--- src/rtl/seven_seg_scanner.sv ---
// seven_seg_scanner: frame-latched 4-digit common-anode display multiplexer.
// Define SEG_GHOST_GAP_EN to blank all anodes for GAP_CYCLES after each digit switch.
module seven_seg_scanner #(
    parameter int GAP_CYCLES = 64
) (
    input  logic        Clock,
    input  logic        Reset,
    input  logic        ScanClock,
    input  logic [15:0] Value,
    input  logic [3:0]  DecimalPoints,
    input  logic [3:0]  DigitEnable,
    input  logic        BlankLeadingZeros,
    output logic [3:0]  Anode,
    output logic [6:0]  Cathode,
    output logic        DecimalPoint,
    output logic        FrameStart
);

    typedef enum logic {IDLE, SCAN} state_t;

    state_t      state;
    logic        sync1;
    logic        sync2;
    logic        sync3;
    logic        tick;
    logic        load;
    logic [1:0]  index;
    logic [15:0] sh_value;
    logic [3:0]  sh_dp;
    logic [3:0]  sh_en;
    logic        sh_blz;
    logic [3:0]  nibble;
    logic [3:0]  zero_up;
    logic        dark;
    logic        gap_busy;
    logic [3:0]  an_next;
    logic [6:0]  ca_next;
    logic        dp_next;

    function automatic logic [6:0] hex7(input logic [3:0] n);
        logic [6:0] s;
        unique case (n)
            4'h0: s = 7'h40;
            4'h1: s = 7'h79;
            4'h2: s = 7'h24;
            4'h3: s = 7'h30;
            4'h4: s = 7'h19;
            4'h5: s = 7'h12;
            4'h6: s = 7'h02;
            4'h7: s = 7'h78;
            4'h8: s = 7'h00;
            4'h9: s = 7'h10;
            4'hA: s = 7'h08;
            4'hB: s = 7'h03;
            4'hC: s = 7'h46;
            4'hD: s = 7'h21;
            4'hE: s = 7'h06;
            default: s = 7'h0E;
        endcase
        return s;
    endfunction

    always_ff @(posedge Clock or posedge Reset) begin
        if (Reset) begin
            sync1 <= 1'b0;
            sync2 <= 1'b0;
            sync3 <= 1'b0;
        end else begin
            sync1 <= ScanClock;
            sync2 <= sync1;
            sync3 <= sync2;
        end
    end

    assign tick = sync2 & ~sync3;
    // Shadow is refreshed only at frame boundaries so a frame never tears.
    assign load = tick & ((state == IDLE) | (index == 2'd3));

    always_ff @(posedge Clock or posedge Reset) begin
        if (Reset) begin
            state      <= IDLE;
            index      <= 2'd0;
            FrameStart <= 1'b0;
        end else begin
            FrameStart <= load;
            unique case (state)
                IDLE: begin
                    if (tick) begin
                        index <= 2'd0;
                        state <= SCAN;
                    end
                end
                SCAN: begin
                    if (tick) begin
                        index <= index + 2'd1;
                    end
                end
                default: state <= IDLE;
            endcase
        end
    end

    always_ff @(posedge Clock or posedge Reset) begin
        if (Reset) begin
            sh_value <= 16'h0000;
            sh_dp    <= 4'h0;
            sh_en    <= 4'h0;
            sh_blz   <= 1'b0;
        end else if (load) begin
            sh_value <= Value;
            sh_dp    <= DecimalPoints;
            sh_en    <= DigitEnable;
            sh_blz   <= BlankLeadingZeros;
        end
    end

    // zero_up[i]: nibbles i..3 are all zero; digit 0 is exempt.
    assign zero_up[3] = (sh_value[15:12] == 4'h0);
    assign zero_up[2] = zero_up[3] & (sh_value[11:8] == 4'h0);
    assign zero_up[1] = zero_up[2] & (sh_value[7:4] == 4'h0);
    assign zero_up[0] = 1'b0;

    assign nibble = sh_value[{index, 2'b00} +: 4];
    assign dark   = (state == IDLE) | ~sh_en[index] | (sh_blz & zero_up[index]);

    always_comb begin
        an_next = 4'hF;
        ca_next = 7'h7F;
        dp_next = 1'b1;
        if (!dark) begin
            an_next = ~(4'b0001 << index);
            ca_next = hex7(nibble);
            dp_next = ~sh_dp[index];
        end
    end

`ifdef SEG_GHOST_GAP_EN
    localparam logic [15:0] GAP_LOAD = 16'(GAP_CYCLES);

    logic [15:0] gap;

    always_ff @(posedge Clock or posedge Reset) begin
        if (Reset) begin
            gap <= 16'd0;
        end else if (tick) begin
            gap <= GAP_LOAD;
        end else if (gap != 16'd0) begin
            gap <= gap - 16'd1;
        end
    end

    assign gap_busy = (gap != 16'd0);
`else
    assign gap_busy = 1'b0;
`endif

    always_ff @(posedge Clock or posedge Reset) begin
        if (Reset) begin
            Anode        <= 4'hF;
            Cathode      <= 7'h7F;
            DecimalPoint <= 1'b1;
        end else begin
            Anode        <= gap_busy ? 4'hF : an_next;
            Cathode      <= ca_next;
            DecimalPoint <= dp_next;
        end
    end

endmodule
--- config.mk ---
export PLATFORM = asap7
export DESIGN_NAME = seven_seg_scanner
export DESIGN_NICKNAME = d
export VERILOG_FILES = /design/src/rtl/seven_seg_scanner.sv
export SDC_FILE = /design/constraint.sdc
export NUM_CORES = 1
export LEC_CHECK = 0
export BUFFER_PORTS_ARGS = -buffer_cell BUFx2_ASAP7_75t_R
export CAP_MARGIN = 20
export CORE_MARGIN = 2
export CORE_UTILIZATION = 30
export CORNER = BC
export CTS_BUF_LIST = BUFx4_ASAP7_75t_R
export DETAILED_ROUTE_END_ITERATION = 8
export HOLD_SLACK_MARGIN = 6.0
export PLACE_DENSITY = 0.54
export SLEW_MARGIN = 20
export SYNTH_ARGS = -nofsm -noshare
export SYNTH_HDL_FRONTEND = slang
export SYNTH_SLANG_ARGS = --single-unit
--- constraint.sdc ---
# times in ps, capacitances in fF
create_clock -name Clock -period 240 [get_ports Clock]
set_input_delay 24 -clock Clock [delete_from_list [all_inputs] [get_ports Clock]]
set_output_delay 24 -clock Clock [all_outputs]
set_load 1 [all_outputs]
==> results.md, run 1 <==
* Crit Path Category: reg -> reg
* Largest net degree at the start of global routing at 45
* Area of the mapped netlist at 34.0 um2
* Clock Tree Buf Depth at 2
* Detail Route Antenna Nets at 0
* Wire per inst at 1.54 um
* Average size of a mapped cell at 0.157 um2
* CTS tree: done
* Share of layout cells above drive strength 1 at 0.476
* Simple-gate portion of the synthesized area at 0.177
* Final wirelength at 650 um
* DRC Markers at 0
* GRT overflow at 0
* CTS clk-pin slew, worst paths at 17 ps
* Critical Path RT at 277 ps
* Die X at 14.7 um
* Post-synthesis sequential area ratio at 0.490
* Setup Skew at 3.81 ps
* # H-tree levels at 2
* Startpoint types: flip-flop
* P_leak at 21.1 nW
* Hpwl dp at 495 um
* Status: completed
* Post-layout min period at 229 ps
* Reg2Reg Depth at 5
* Core footprint at 109 um2
* Area delta synth->final at 30.8%
* Pwr dens at 31000 nW/um2
* GPL Wtd Cong at 0.548
* CTS sink count at 44
* Die height at 14.7 um
* Worst-Margin Slew at 123 ps
* Worst flop-to-flop path endpoint: Cathode[0]$_DFF_PP1_
* Setup tns final at 0 ps
* Largest family of logic cells by synthesized area: compound AO/OA/AOI/OAI gates
* Vias at 2361
* Xor/xnor share of the synthesized area at 0
* CP Cell Sequence: INVx2, AND5x1, OA21x2, OR3x1, OR4x1
* Clock Latency Late Sink at 43 ps
* # diodes at 0
* WHS at 7.24 ps
* CP Buf/Inv Count at 1
* Max_cap viols at 0
* Crit-path max cell delay at 62 ps
* Cell variety after synth at 30
* Reg2reg start: index[0]$_DFFE_PP0P_
* Fin crit share at 0.956
* CTS buffer count at 5
* Main synth FF type: DFFASRHQNx1
* Slowest-stage cell, CP: DFFASRHQNx1
* Final hold violation count at 0
* Port buffer count at 40
* Area share of fa/ha/maj cells after synthesis at 0.00385
* Drt first pass iters at 4
* #FFs+latches synth at 44
* Setup-failing EPs final at 0
* Yosys warns at 1
* R2R Setup Slk at 11 ps
* Vias in the first global route at 2147
* Hold_sp: Value[1]
* Worst hold path class: in -> reg
* Compound-Gate Fraction of Synth Area at 0.262
* DRT iter0 DRCs at 92
* CP max FO at 17
* Row count at 38
* Global Route Usage Sum at 0.0375
* Worst EP arrival at 267 ps
* CP endpoint: Cathode[0]$_DFF_PP1_
* Crit-path leading delay family: simple AND/OR/NAND/NOR gates
* Unrepaired setup endpoints after global routing: false
* Initial core utilization at 0.314
* First-pass GRT wire length at 1070 um
* Fmax at 4360 MHz
* WP depth at 5
* Crit. End Element: flip-flop
* Root Buffer: BUFx4
* Async set-reset flop share out of synthesis at 1.00
* Vias/cell at 5.58
* Final Util at 0.410
* Nets@finish at 375
* IR drop worst, VDD at 8.77 mV
* Setup crit start: index[0]$_DFFE_PP0P_
* Cells after synthesis at 217
* Io pins at 41
* Die area at 215 um2
* Slew Viols, Final at 0
* Post-cts sizing count at 0
* Slew headroom at 0.616
## worst min-delay path by stage
stage	endpoint	slack, ps	depth (start not counted)
2_1_floorplan	sync1$_DFF_PP0_	14	0
5_1_grt	sh_value[1]$_DFFE_PP0P_	6	3
4_1_cts	sh_value[2]$_DFFE_PP0P_	6	3
6_report	sh_value[1]$_DFFE_PP0P_	7	3
3_3_place_gp	sync1$_DFF_PP0_	25	1
3_5_place_dp	sync1$_DFF_PP0_	26	1
## layer usage
layer  wire length (um)  track usage  part of all wire
M2                  300       0.0920              0.46
M5                   21       0.0113             0.032
M6                    0            0                 0
M7                    0            0                 0
M3                  286       0.0669              0.44
M4                   41       0.0144             0.063
## cells by family after synthesis
logic type / Yosys count
flip-flops: 44
buffers and inverters: 36
other: 1
AO/OA/AOI/OAI: 69
AND/OR/NAND/NOR: 66
adder cells (fa/ha/maj): 1
## registers in the layout, summed over array words and instances, names as in the netlist
register / count
Anode: 4
Cathode: 7
DecimalPoint: 1
FrameStart: 1
index: 2
sh_blz: 1
sh_dp: 4
sh_en: 4
sh_value: 16
state: 1
sync1: 1
sync2: 1
sync3: 1
## cells in the final DEF, fill, tap and decap left out
cell type	n
BUFx2	85
DFFASRHQNx1	44
TIEHIx1	44
NAND2x1	31
OA21x2	28
INVx1	23
AO211x2	9
OA211x2	9
AND2x2	8
OR2x2	7
OR3x1	7
AO21x1	6
BUFx4	6
OAI21x1	5
AND4x1	5
AOI211x1	4
BUFx3	4
AO221x1	3
NOR2x1	2
INVx2	2
AND2x4	2
OR4x1	2
AO22x1	2
BUFx6f	2
INVx3	1
OAI22x1	1
AND5x1	1
AO33x2	1
AOI21x1	1
AND3x1	1
MAJx2	1
## where the power goes
part	switching [W]	leakage, nW	internal (W)
sequential	0.0000926	5.39	0.000454
clock	0.0000838	0.489	0.0000614
combinational	0.000314	15.2	0.000375
## per-stage QoR
stage	instance area (um2)	setup WS (ps)	cells	total power, W
2_1_floorplan	35.9	41.9	260	0.00114
3_3_place_gp	40.6	16.5	371	0.00123
3_5_place_dp	40.6	13.4	371	0.00123
4_1_cts	44.4	10.7	421	0.00139
5_1_grt	44.5	1.57	423	0.00144
6_report	44.5	10.6	423	0.00138
## cells in the mapped netlist, drive strengths merged (6+ instances only)
library cell / instances / area [um2]
OR3: 7 / 0.612
NAND2: 31 / 2.71
AO21: 6 / 0.525
OR2: 7 / 0.612
BUF: 11 / 1.11
INV: 25 / 1.14
AO211: 9 / 2.10
OA21: 28 / 2.86
OA211: 9 / 1.05
DFFASRHQN: 44 / 16.7
AND2: 10 / 0.991
## what timing repair did
action / 4_1_cts / 5_1_grt
endpoints found under the hold margin: 26 / 2
hold buffers: 43 / 2
setup buffers: 0 / 0
## final cells by class
cell class	instances	area (um2)
Tap cell	76	2.22
Inverter	25	1.14
Multi-Input combinational cell	136	15.1
Fill cell	557	64.0
Tie cell	44	1.92
Clock buffer	6	0.612
Timing Repair Buffer	91	6.84
Sequential cell	44	16.7
Clock inverter	1	0.0583
## worst register-to-register path, stage by stage (launching register included)
cell and delay, ps:
DFFASRHQNx1 62, INVx2 34, AND5x1 34, OA21x2 17
OR3x1 43, OR4x1 36
(Power assumes the default switching activity.)
==> run 2, diff against run 1 <==
--- a/config.mk
+++ b/config.mk
@@ -10,3 +10,3 @@
 export CORE_MARGIN = 2
-export CORE_UTILIZATION = 30
+export CORE_UTILIZATION = 59
 export CORNER = BC
@@ -15,3 +15,3 @@
 export HOLD_SLACK_MARGIN = 6.0
-export PLACE_DENSITY = 0.54
+export PLACE_DENSITY = 0.89
 export SLEW_MARGIN = 20
--- a/constraint.sdc
+++ b/constraint.sdc
@@ -4,2 +4,2 @@
 set_output_delay 24 -clock Clock [all_outputs]
-set_load 1 [all_outputs]
+set_load 0.5 [all_outputs]
==> run 2 against run 1 <==
Register-to-register slack improved by 10 ps. Routed wire length shrank 1.8%. Cell count fell by 4.5%. Largest cell class unchanged. Highest routed layer unchanged.
==> results.md, run 2 (same netlist as run 1, synthesis figures left out) <==
* Status: completed (unchanged)
* # hold bufs at CTS at 47 (was 43)
* Wire per inst at 1.58 um (was 1.54 um)
* Largest Register: sh_value (unchanged)
* First-pass GRT wire length at 1040 um (was 1070 um)
* Initial core utilization at 0.622 (was 0.314)
* Post-layout min period at 219 ps (was 229 ps)
* Setup-failing EPs final at 0 (unchanged)
* CTS buffer count at 5 (unchanged)
* Most frequent cells in the layout: 88 x BUFx2, 44 x DFFASRHQNx1, 44 x TIEHIx1 (was 85 x BUFx2, 44 x DFFASRHQNx1, 44 x TIEHIx1)
* Fmax at 4570 MHz (was 4360 MHz)
* Vias in the first global route at 2304 (was 2147)
* Global Route Usage Sum at 0.0578 (was 0.0375)
* Worst hold path class: in -> async (was in -> reg)
* CP max FO at 22 (was 17)
* Port buffer count at 40 (unchanged)
* Startpoint types: flip-flop (unchanged)
* GRT overflow at 0 (unchanged)
* Die height at 11.6 um (was 14.7 um)
* Post-cts sizing count at 0 (unchanged)
* Row count at 27 (was 38)
* Pwr dens at 31400 nW/um2 (was 31000 nW/um2)
* Fin crit share at 0.912 (was 0.956)
* Final hold violation count at 0 (unchanged)
* Vias/cell at 6.08 (was 5.58)
* WHS at 12.5 ps (was 7.24 ps)
* Hpwl dp at 442 um (was 495 um)
* Worst EP arrival at 257 ps (was 267 ps)
* Largest net degree at the start of global routing at 41 (was 45)
* Clock Tree Buf Depth at 2 (unchanged)
* Share of layout cells above drive strength 1 at 0.480 (was 0.476)
* # H-tree levels at 2 (unchanged)
* CTS tree: done (unchanged)
* CTS clk-pin slew, worst paths at 20 ps (was 17 ps)
* # diodes at 0 (unchanged)
* Worst setup margin at 21.1 ps (was 10.6 ps)
* Detail Route Antenna Nets at 0 (unchanged)
* Crit Path Category: reg -> reg (unchanged)
* Top Registers: sh_value: 16 flops, Cathode: 7 flops (unchanged)
* Wire length on M4 at 60 um (was 41 um)
* Vias at 2458 (was 2361)
* Max_cap viols at 0 (unchanged)
* Nets@finish at 377 (was 375)
* Drt first pass iters at 4 (unchanged)
* Highest metal layer with signal wires: M5 (unchanged)
* CTS sink count at 44 (unchanged)
* Final Util at 0.807 (was 0.410)
* DRT M2 WL at 217 um (was 300 um)
* Commonest non-fill, non-tap cell in the layout: BUFx2 (unchanged)
* Setup bufs post-CTS at 0 (unchanged)
* IR drop worst, VDD at 7.16 mV (was 8.77 mV)
* Worst slack, placed at 27.6 ps (was 13.4 ps)
* P_leak at 21.2 nW (was 21.1 nW)
* Setup Skew at 2.97 ps (was 3.81 ps)
* Critical Path RT at 278 ps (was 277 ps)
* Number of flip-flops in the largest register at 16 (unchanged)
* Slew headroom at 0.535 (was 0.616)
* Root Buffer: BUFx4 (unchanged)
* Die X at 11.6 um (was 14.7 um)
* Worst-Margin Slew at 149 ps (was 123 ps)
* Core footprint at 54.7 um2 (was 109 um2)
* Die area at 134 um2 (was 215 um2)
* Setup tns final at 0 ps (unchanged)
* GPL Wtd Cong at 0.525 (was 0.548)
* Area delta synth->final at 29.6% (was 30.8%)
* DRC Markers at 0 (unchanged)
* Unrepaired setup endpoints after global routing: false (unchanged)
* Final wirelength at 638 um (was 650 um)
* Final Power at 0.00138 W (about the same)
* Routed M3 length at 332 um (was 286 um)
* DRT iter0 DRCs at 26 (was 92)
* Slew Viols, Final at 0 (unchanged)
* Io pins at 41 (unchanged)
* Crit. End Element: flip-flop (unchanged)
* Clock Latency Late Sink at 43 ps (about the same)
[run 2: cell types whose count changed in the layout (fill, tap and decap cells not counted)]
cell,delta
BUFx2,+3
BUFx3,-1
BUFx4,-1
INVx2,-1
INVx3,+1
INVx4,+1
INVx5,+1
[run 2: final timing paths]
check | startpoint | endpoint | slack (ps) | depth (start not counted)
setup / recovery | index[0]$_DFFE_PP0P_ | Cathode[0]$_DFF_PP1_ | 21 | 6
hold / removal | Reset | index[0]$_DFFE_PP0P_ | 13 | 2
setup reg to reg | index[0]$_DFFE_PP0P_ | Cathode[0]$_DFF_PP1_ | 21 | 6
hold reg to reg | sync1$_DFF_PP0_ | sync2$_DFF_PP0_ | 31 | 1
max in group asynchronous | Reset | sh_en[1]$_DFFE_PP0P_ | 159 | 3
min in group Clock | ScanClock | sync1$_DFF_PP0_ | 14 | 4
[run 2: per-layer routing]
layer | vias up | GRT usage
M1 | 962 | -
M2 | 1341 | 0.111
M3 | 132 | 0.126
M4 | 23 | 0.0241
M5 | 0 | 0.0187
M6 | 0 | 0
M7 | - | 0
[run 2: worst max-delay path, cell delays in order, from the launching register on]
cell	delay [ps]
DFFASRHQNx1	48
BUFx3	30
AND2x2	25
AO211x2	22
OA211x2	32
OA211x2	25
OR4x1	25
[run 2: through the flow]
stage	instance area, um2	instances
detailed placement	39.9	348
floorplan	35.9	260
global placement	39.9	348
CTS	44.1	403
finish	44.1	404
global route	44.1	404
[run 2: layout make-up]
class	instances	area, um2
clock buffers	5	0.510
clock inverters	3	0.262
fillers	212	10.6
inverters	25	1.14
multi-input cells	136	15.1
flip-flops and latches	44	16.7
well taps	54	1.57
tie cells	44	1.92
repair buffers	93	6.97
[run 2: power breakdown]
group	total, W	internal, W	switching [W]	leakage, nW
Sequential	0.000541	0.000453	0.0000874	5.39
Clock	0.000155	0.0000585	0.0000966	0.576
Combinational	0.000688	0.000374	0.000314	15.2
Total	0.00138	0.000886	0.000498	21.2
==> run 3, diff against run 2 <==
- ABC_AREA: not set -> 1
- PLACE_DENSITY: 0.89 -> 0.88
- RECOVER_POWER: not set -> 25
==> run 3 against run 2 <==
Sequential share of layout area decreased by 0.97 points. Synthesized area increased by 6.3%. Cell area increased by 2.6%. Clock skew decreased by 0.17 ps. Via count increased by 4.1%. Setup slack got worse by 2.9 ps. First-iteration DRC count increased to 4.7 times the previous value. Routed wire length increased by 1.7%. Register-to-register slack got worse by 3 ps. Count of clock-buffer cells in the layout unchanged. Critical path type unchanged. Largest cell class unchanged.
==> results.md, run 3 <==
* Status: completed (unchanged)
* Worst EP arrival at 252 ps (was 257 ps)
* Nets@finish at 416 (was 377)
* Worst-Margin Slew at 100 ps (was 149 ps)
* Area delta synth->final at 25.1% (was 29.6%)
* Yosys warns at 1 (unchanged)
* Largest net degree at the start of global routing at 26 (was 41)
* Routed M3 length at 328 um (was 332 um)
* Row count at 28 (was 27)
* Synth cell count leaders: 44 x DFFASRHQNx1, 43 x INVx1, 30 x AO21x1 (was 44 x DFFASRHQNx1, 31 x NAND2x1, 28 x OA21x2)
* Startpoint types: flip-flop (unchanged)
* Port buffer count at 40 (unchanged)
* Flop pwr share at 0.341 (was 0.391)
* CTS tree: done (unchanged)
* Worst setup margin at 18.2 ps (was 21.1 ps)
* IR drop worst, VDD at 8.60 mV (was 7.16 mV)
* Average size of a mapped cell at 0.136 um2 (was 0.157 um2)
* First-pass GRT wire length at 1110 um (was 1040 um)
* Setup-failing EPs final at 0 (unchanged)
* Setup tns final at 0 ps (unchanged)
* Internal cell power at 0.000799 W (was 0.000886 W)
* Top cell type's share of synthesized area at 0.461 (was 0.490)
* Slew headroom at 0.687 (was 0.535)
* Pwr dens at 32800 nW/um2 (was 31400 nW/um2)
* Logic gate share of total power at 0.561 (was 0.497)
* Top Registers: sh_value: 16 flops, Cathode: 7 flops (unchanged)
* Commonest non-fill, non-tap cell in the layout: BUFx2 (unchanged)
* #FFs+latches synth at 44 (unchanged)
* Die X at 11.8 um (was 11.6 um)
* Main synth FF type: DFFASRHQNx1 (unchanged)
* Most frequent cell after synthesis: DFFASRHQNx1 (unchanged)
* Die height at 11.8 um (was 11.6 um)
* Max_cap viols at 0 (unchanged)
* Final wirelength at 649 um (was 638 um)
* Async set-reset flop share out of synthesis at 1.00 (unchanged)
* CTS sink count at 44 (unchanged)
* Switching power total at 0.000687 W (was 0.000498 W)
* Cells after synthesis at 266 (was 217)
* Fmax at 4510 MHz (was 4570 MHz)
* GRT overflow at 0 (unchanged)
* P_leak at 21.2 nW (about the same)
* Drt first pass iters at 4 (unchanged)
* CP max FO at 20 (was 22)
* Critical Path RT at 270 ps (was 278 ps)
* Initial core utilization at 0.616 (was 0.622)
* Worst slack, placed at 24.6 ps (was 27.6 ps)
* Io pins at 41 (unchanged)
* GPL Wtd Cong at 0.540 (was 0.525)
* Post-synthesis sequential area ratio at 0.461 (was 0.490)
* Cell variety after synth at 22 (was 30)
* Number of flip-flops in the largest register at 16 (unchanged)
* CTS clk-pin slew, worst paths at 20 ps (about the same)
* Crit. End Element: flip-flop (unchanged)
* Clock Tree Buf Depth at 2 (unchanged)
* Fin crit share at 0.924 (was 0.912)
* DRT M2 WL at 225 um (was 217 um)
* DRC Markers at 0 (unchanged)
* Sw Share at 0.462 (was 0.360)
* Crit Path Category: reg -> reg (unchanged)
* Area of the multi-input gates at 15.9 um2 (was 15.1 um2)
* Unrepaired setup endpoints after global routing: false (unchanged)
* Most frequent cells in the layout: 76 x BUFx2, 44 x DFFASRHQNx1, 44 x TIEHIx1 (was 88 x BUFx2, 44 x DFFASRHQNx1, 44 x TIEHIx1)
* Core footprint at 58.8 um2 (was 54.7 um2)
* Final hold violation count at 0 (unchanged)
* Vias/cell at 5.75 (was 6.08)
* Vias at 2558 (was 2458)
* Wire length on M4 at 70 um (was 60 um)
* CTS buffer count at 5 (unchanged)
* Fillers at 292 (was 212)
* Clock Latency Late Sink at 43 ps (about the same)
* Dpl cell area at 42.2 um2 (was 39.9 um2)
* Global Route Usage Sum at 0.0599 (was 0.0578)
* Hpwl dp at 497 um (was 442 um)
* Final Power at 0.00149 W (was 0.00138 W)
* Worst hold path class: in -> async (unchanged)
* Slew Viols, Final at 0 (unchanged)
* Setup Skew at 2.80 ps (was 2.97 ps)
* Largest Register: sh_value (unchanged)
* # diodes at 0 (unchanged)
* Synth top area cells: DFFASRHQNx1 46%, OAI21x1 8.4%, AO21x1 7.2%, NOR2x1 6.5%, AND3x1 5.8% (was DFFASRHQNx1 49%, OA21x2 8.4%, NAND2x1 8.0%, AO211x2 6.2%, OA211x2 3.1%)
* Wire per inst at 1.46 um (was 1.58 um)
* Vias in the first global route at 2390 (was 2304)
* Synth area leader: DFFASRHQNx1 (unchanged)
* Share of layout cells above drive strength 1 at 0.296 (was 0.480)
* Flip-flop and latch area at 16.7 um2 (unchanged)
* Root Buffer: BUFx4 (unchanged)
* Area of the mapped netlist at 36.2 um2 (was 34.0 um2)
* Die area at 140 um2 (was 134 um2)
* Clock power share at 0.098 (was 0.112)
* Detail Route Antenna Nets at 0 (unchanged)
* DRT iter0 DRCs at 123 (was 26)
* Post-layout min period at 222 ps (was 219 ps)
* # H-tree levels at 2 (unchanged)
* Final Util at 0.771 (was 0.807)
* Fin area at 45.3 um2 (was 44.1 um2)
-- run 3: changes by cell type after synthesis, moves of 15 or more --
cell	previous run	this run
OAI21x1	5	26
NOR2x1	2	27
AND3x1	1	24
AOI21x1	1	16
INVx1	23	43
AO21x1	6	30
NAND2x1	31	16
OA21x2	28	1
-- run 3: timing repair --
action | 4_1_cts | 5_1_grt
hold endpoints to repair | 26 | 0
hold buffers | 34 | 0
setup buffers | 0 | 0
gates resized for setup | 0 | 0
-- run 3: cell type report --
| type | instances | share of cell area |
|---|---|---|
| flip-flops and latches | 44 | 0.368 |
| multi-input cells | 160 | 0.351 |
| repair buffers | 83 | 0.136 |
| inverters | 50 | 0.0512 |
| tie cells | 44 | 0.0425 |
| well taps | 56 | 0.0360 |
| clock buffers | 5 | 0.0113 |
| clock inverters | 3 | 0.00418 |
-- run 3: kinds of logic (layout without fill, tap and decap cells) --
logic type	after synthesis	count (layout)	share of synthesized area
AOI/OAI and AO/OA	74	74	0.215
buffers and inverters	61	141	0.0991
DFF	44	44	0.461
other	1	44	0.00121
and+or+nand+nor	86	86	0.224
-- run 3: worst max-delay path: stages (launching register included) --
cell and delay, ps:
DFFASRHQNx1 69, NOR2x1 23, INVx1 17, NAND2x1 10, AND2x2 18, INVx1 42, AO21x1 24
-- run 3: final timing paths --
kind	startpoint	to	slack [ps]	cells after the start
setup / recovery	index[0]$_DFFE_PP0P_	sh_dp[3]$_DFFE_PP0P_	18	6
hold / removal	Reset	Cathode[6]$_DFF_PP1_	6	2
setup reg to reg	index[0]$_DFFE_PP0P_	sh_dp[3]$_DFFE_PP0P_	18	6
hold reg to reg	sync1$_DFF_PP0_	sync2$_DFF_PP0_	32	1
max in group asynchronous	Reset	index[1]$_DFFE_PP0P_	169	3
min in group Clock	DecimalPoints[1]	sh_dp[1]$_DFFE_PP0P_	12	4
-- run 3: routing by layer --
| metal | share of wire | up-vias | global-route usage |
|---|---|---|---|
| M7 | 0 | - | 0 |
| M6 | 0 | 0 | 0 |
| M5 | 0.037 | 0 | 0.0181 |
| M4 | 0.11 | 26 | 0.0217 |
| M3 | 0.51 | 153 | 0.124 |
| M2 | 0.35 | 1341 | 0.128 |
| M1 | - | 1038 | - |
-- run 3: metrics by stage --
step / hold slack, ps / cells
detailed placement: 25.1 / 403
finish: 6.28 / 445
floorplan: 14.0 / 309
CTS: 7.02 / 445
global route: 6.40 / 445
global placement: 25.1 / 403
-- run 3: power by group through the flow --
stage | Combinational [W] | Sequential, W | Clock, W
floorplan | 0.000736 | 0.000505 | 0
global placement | 0.000811 | 0.000513 | 0
detailed placement | 0.000822 | 0.000515 | 0
CTS | 0.000835 | 0.000507 | 0.000146
global route | 0.000875 | 0.000512 | 0.000154
finish | 0.000834 | 0.000507 | 0.000146
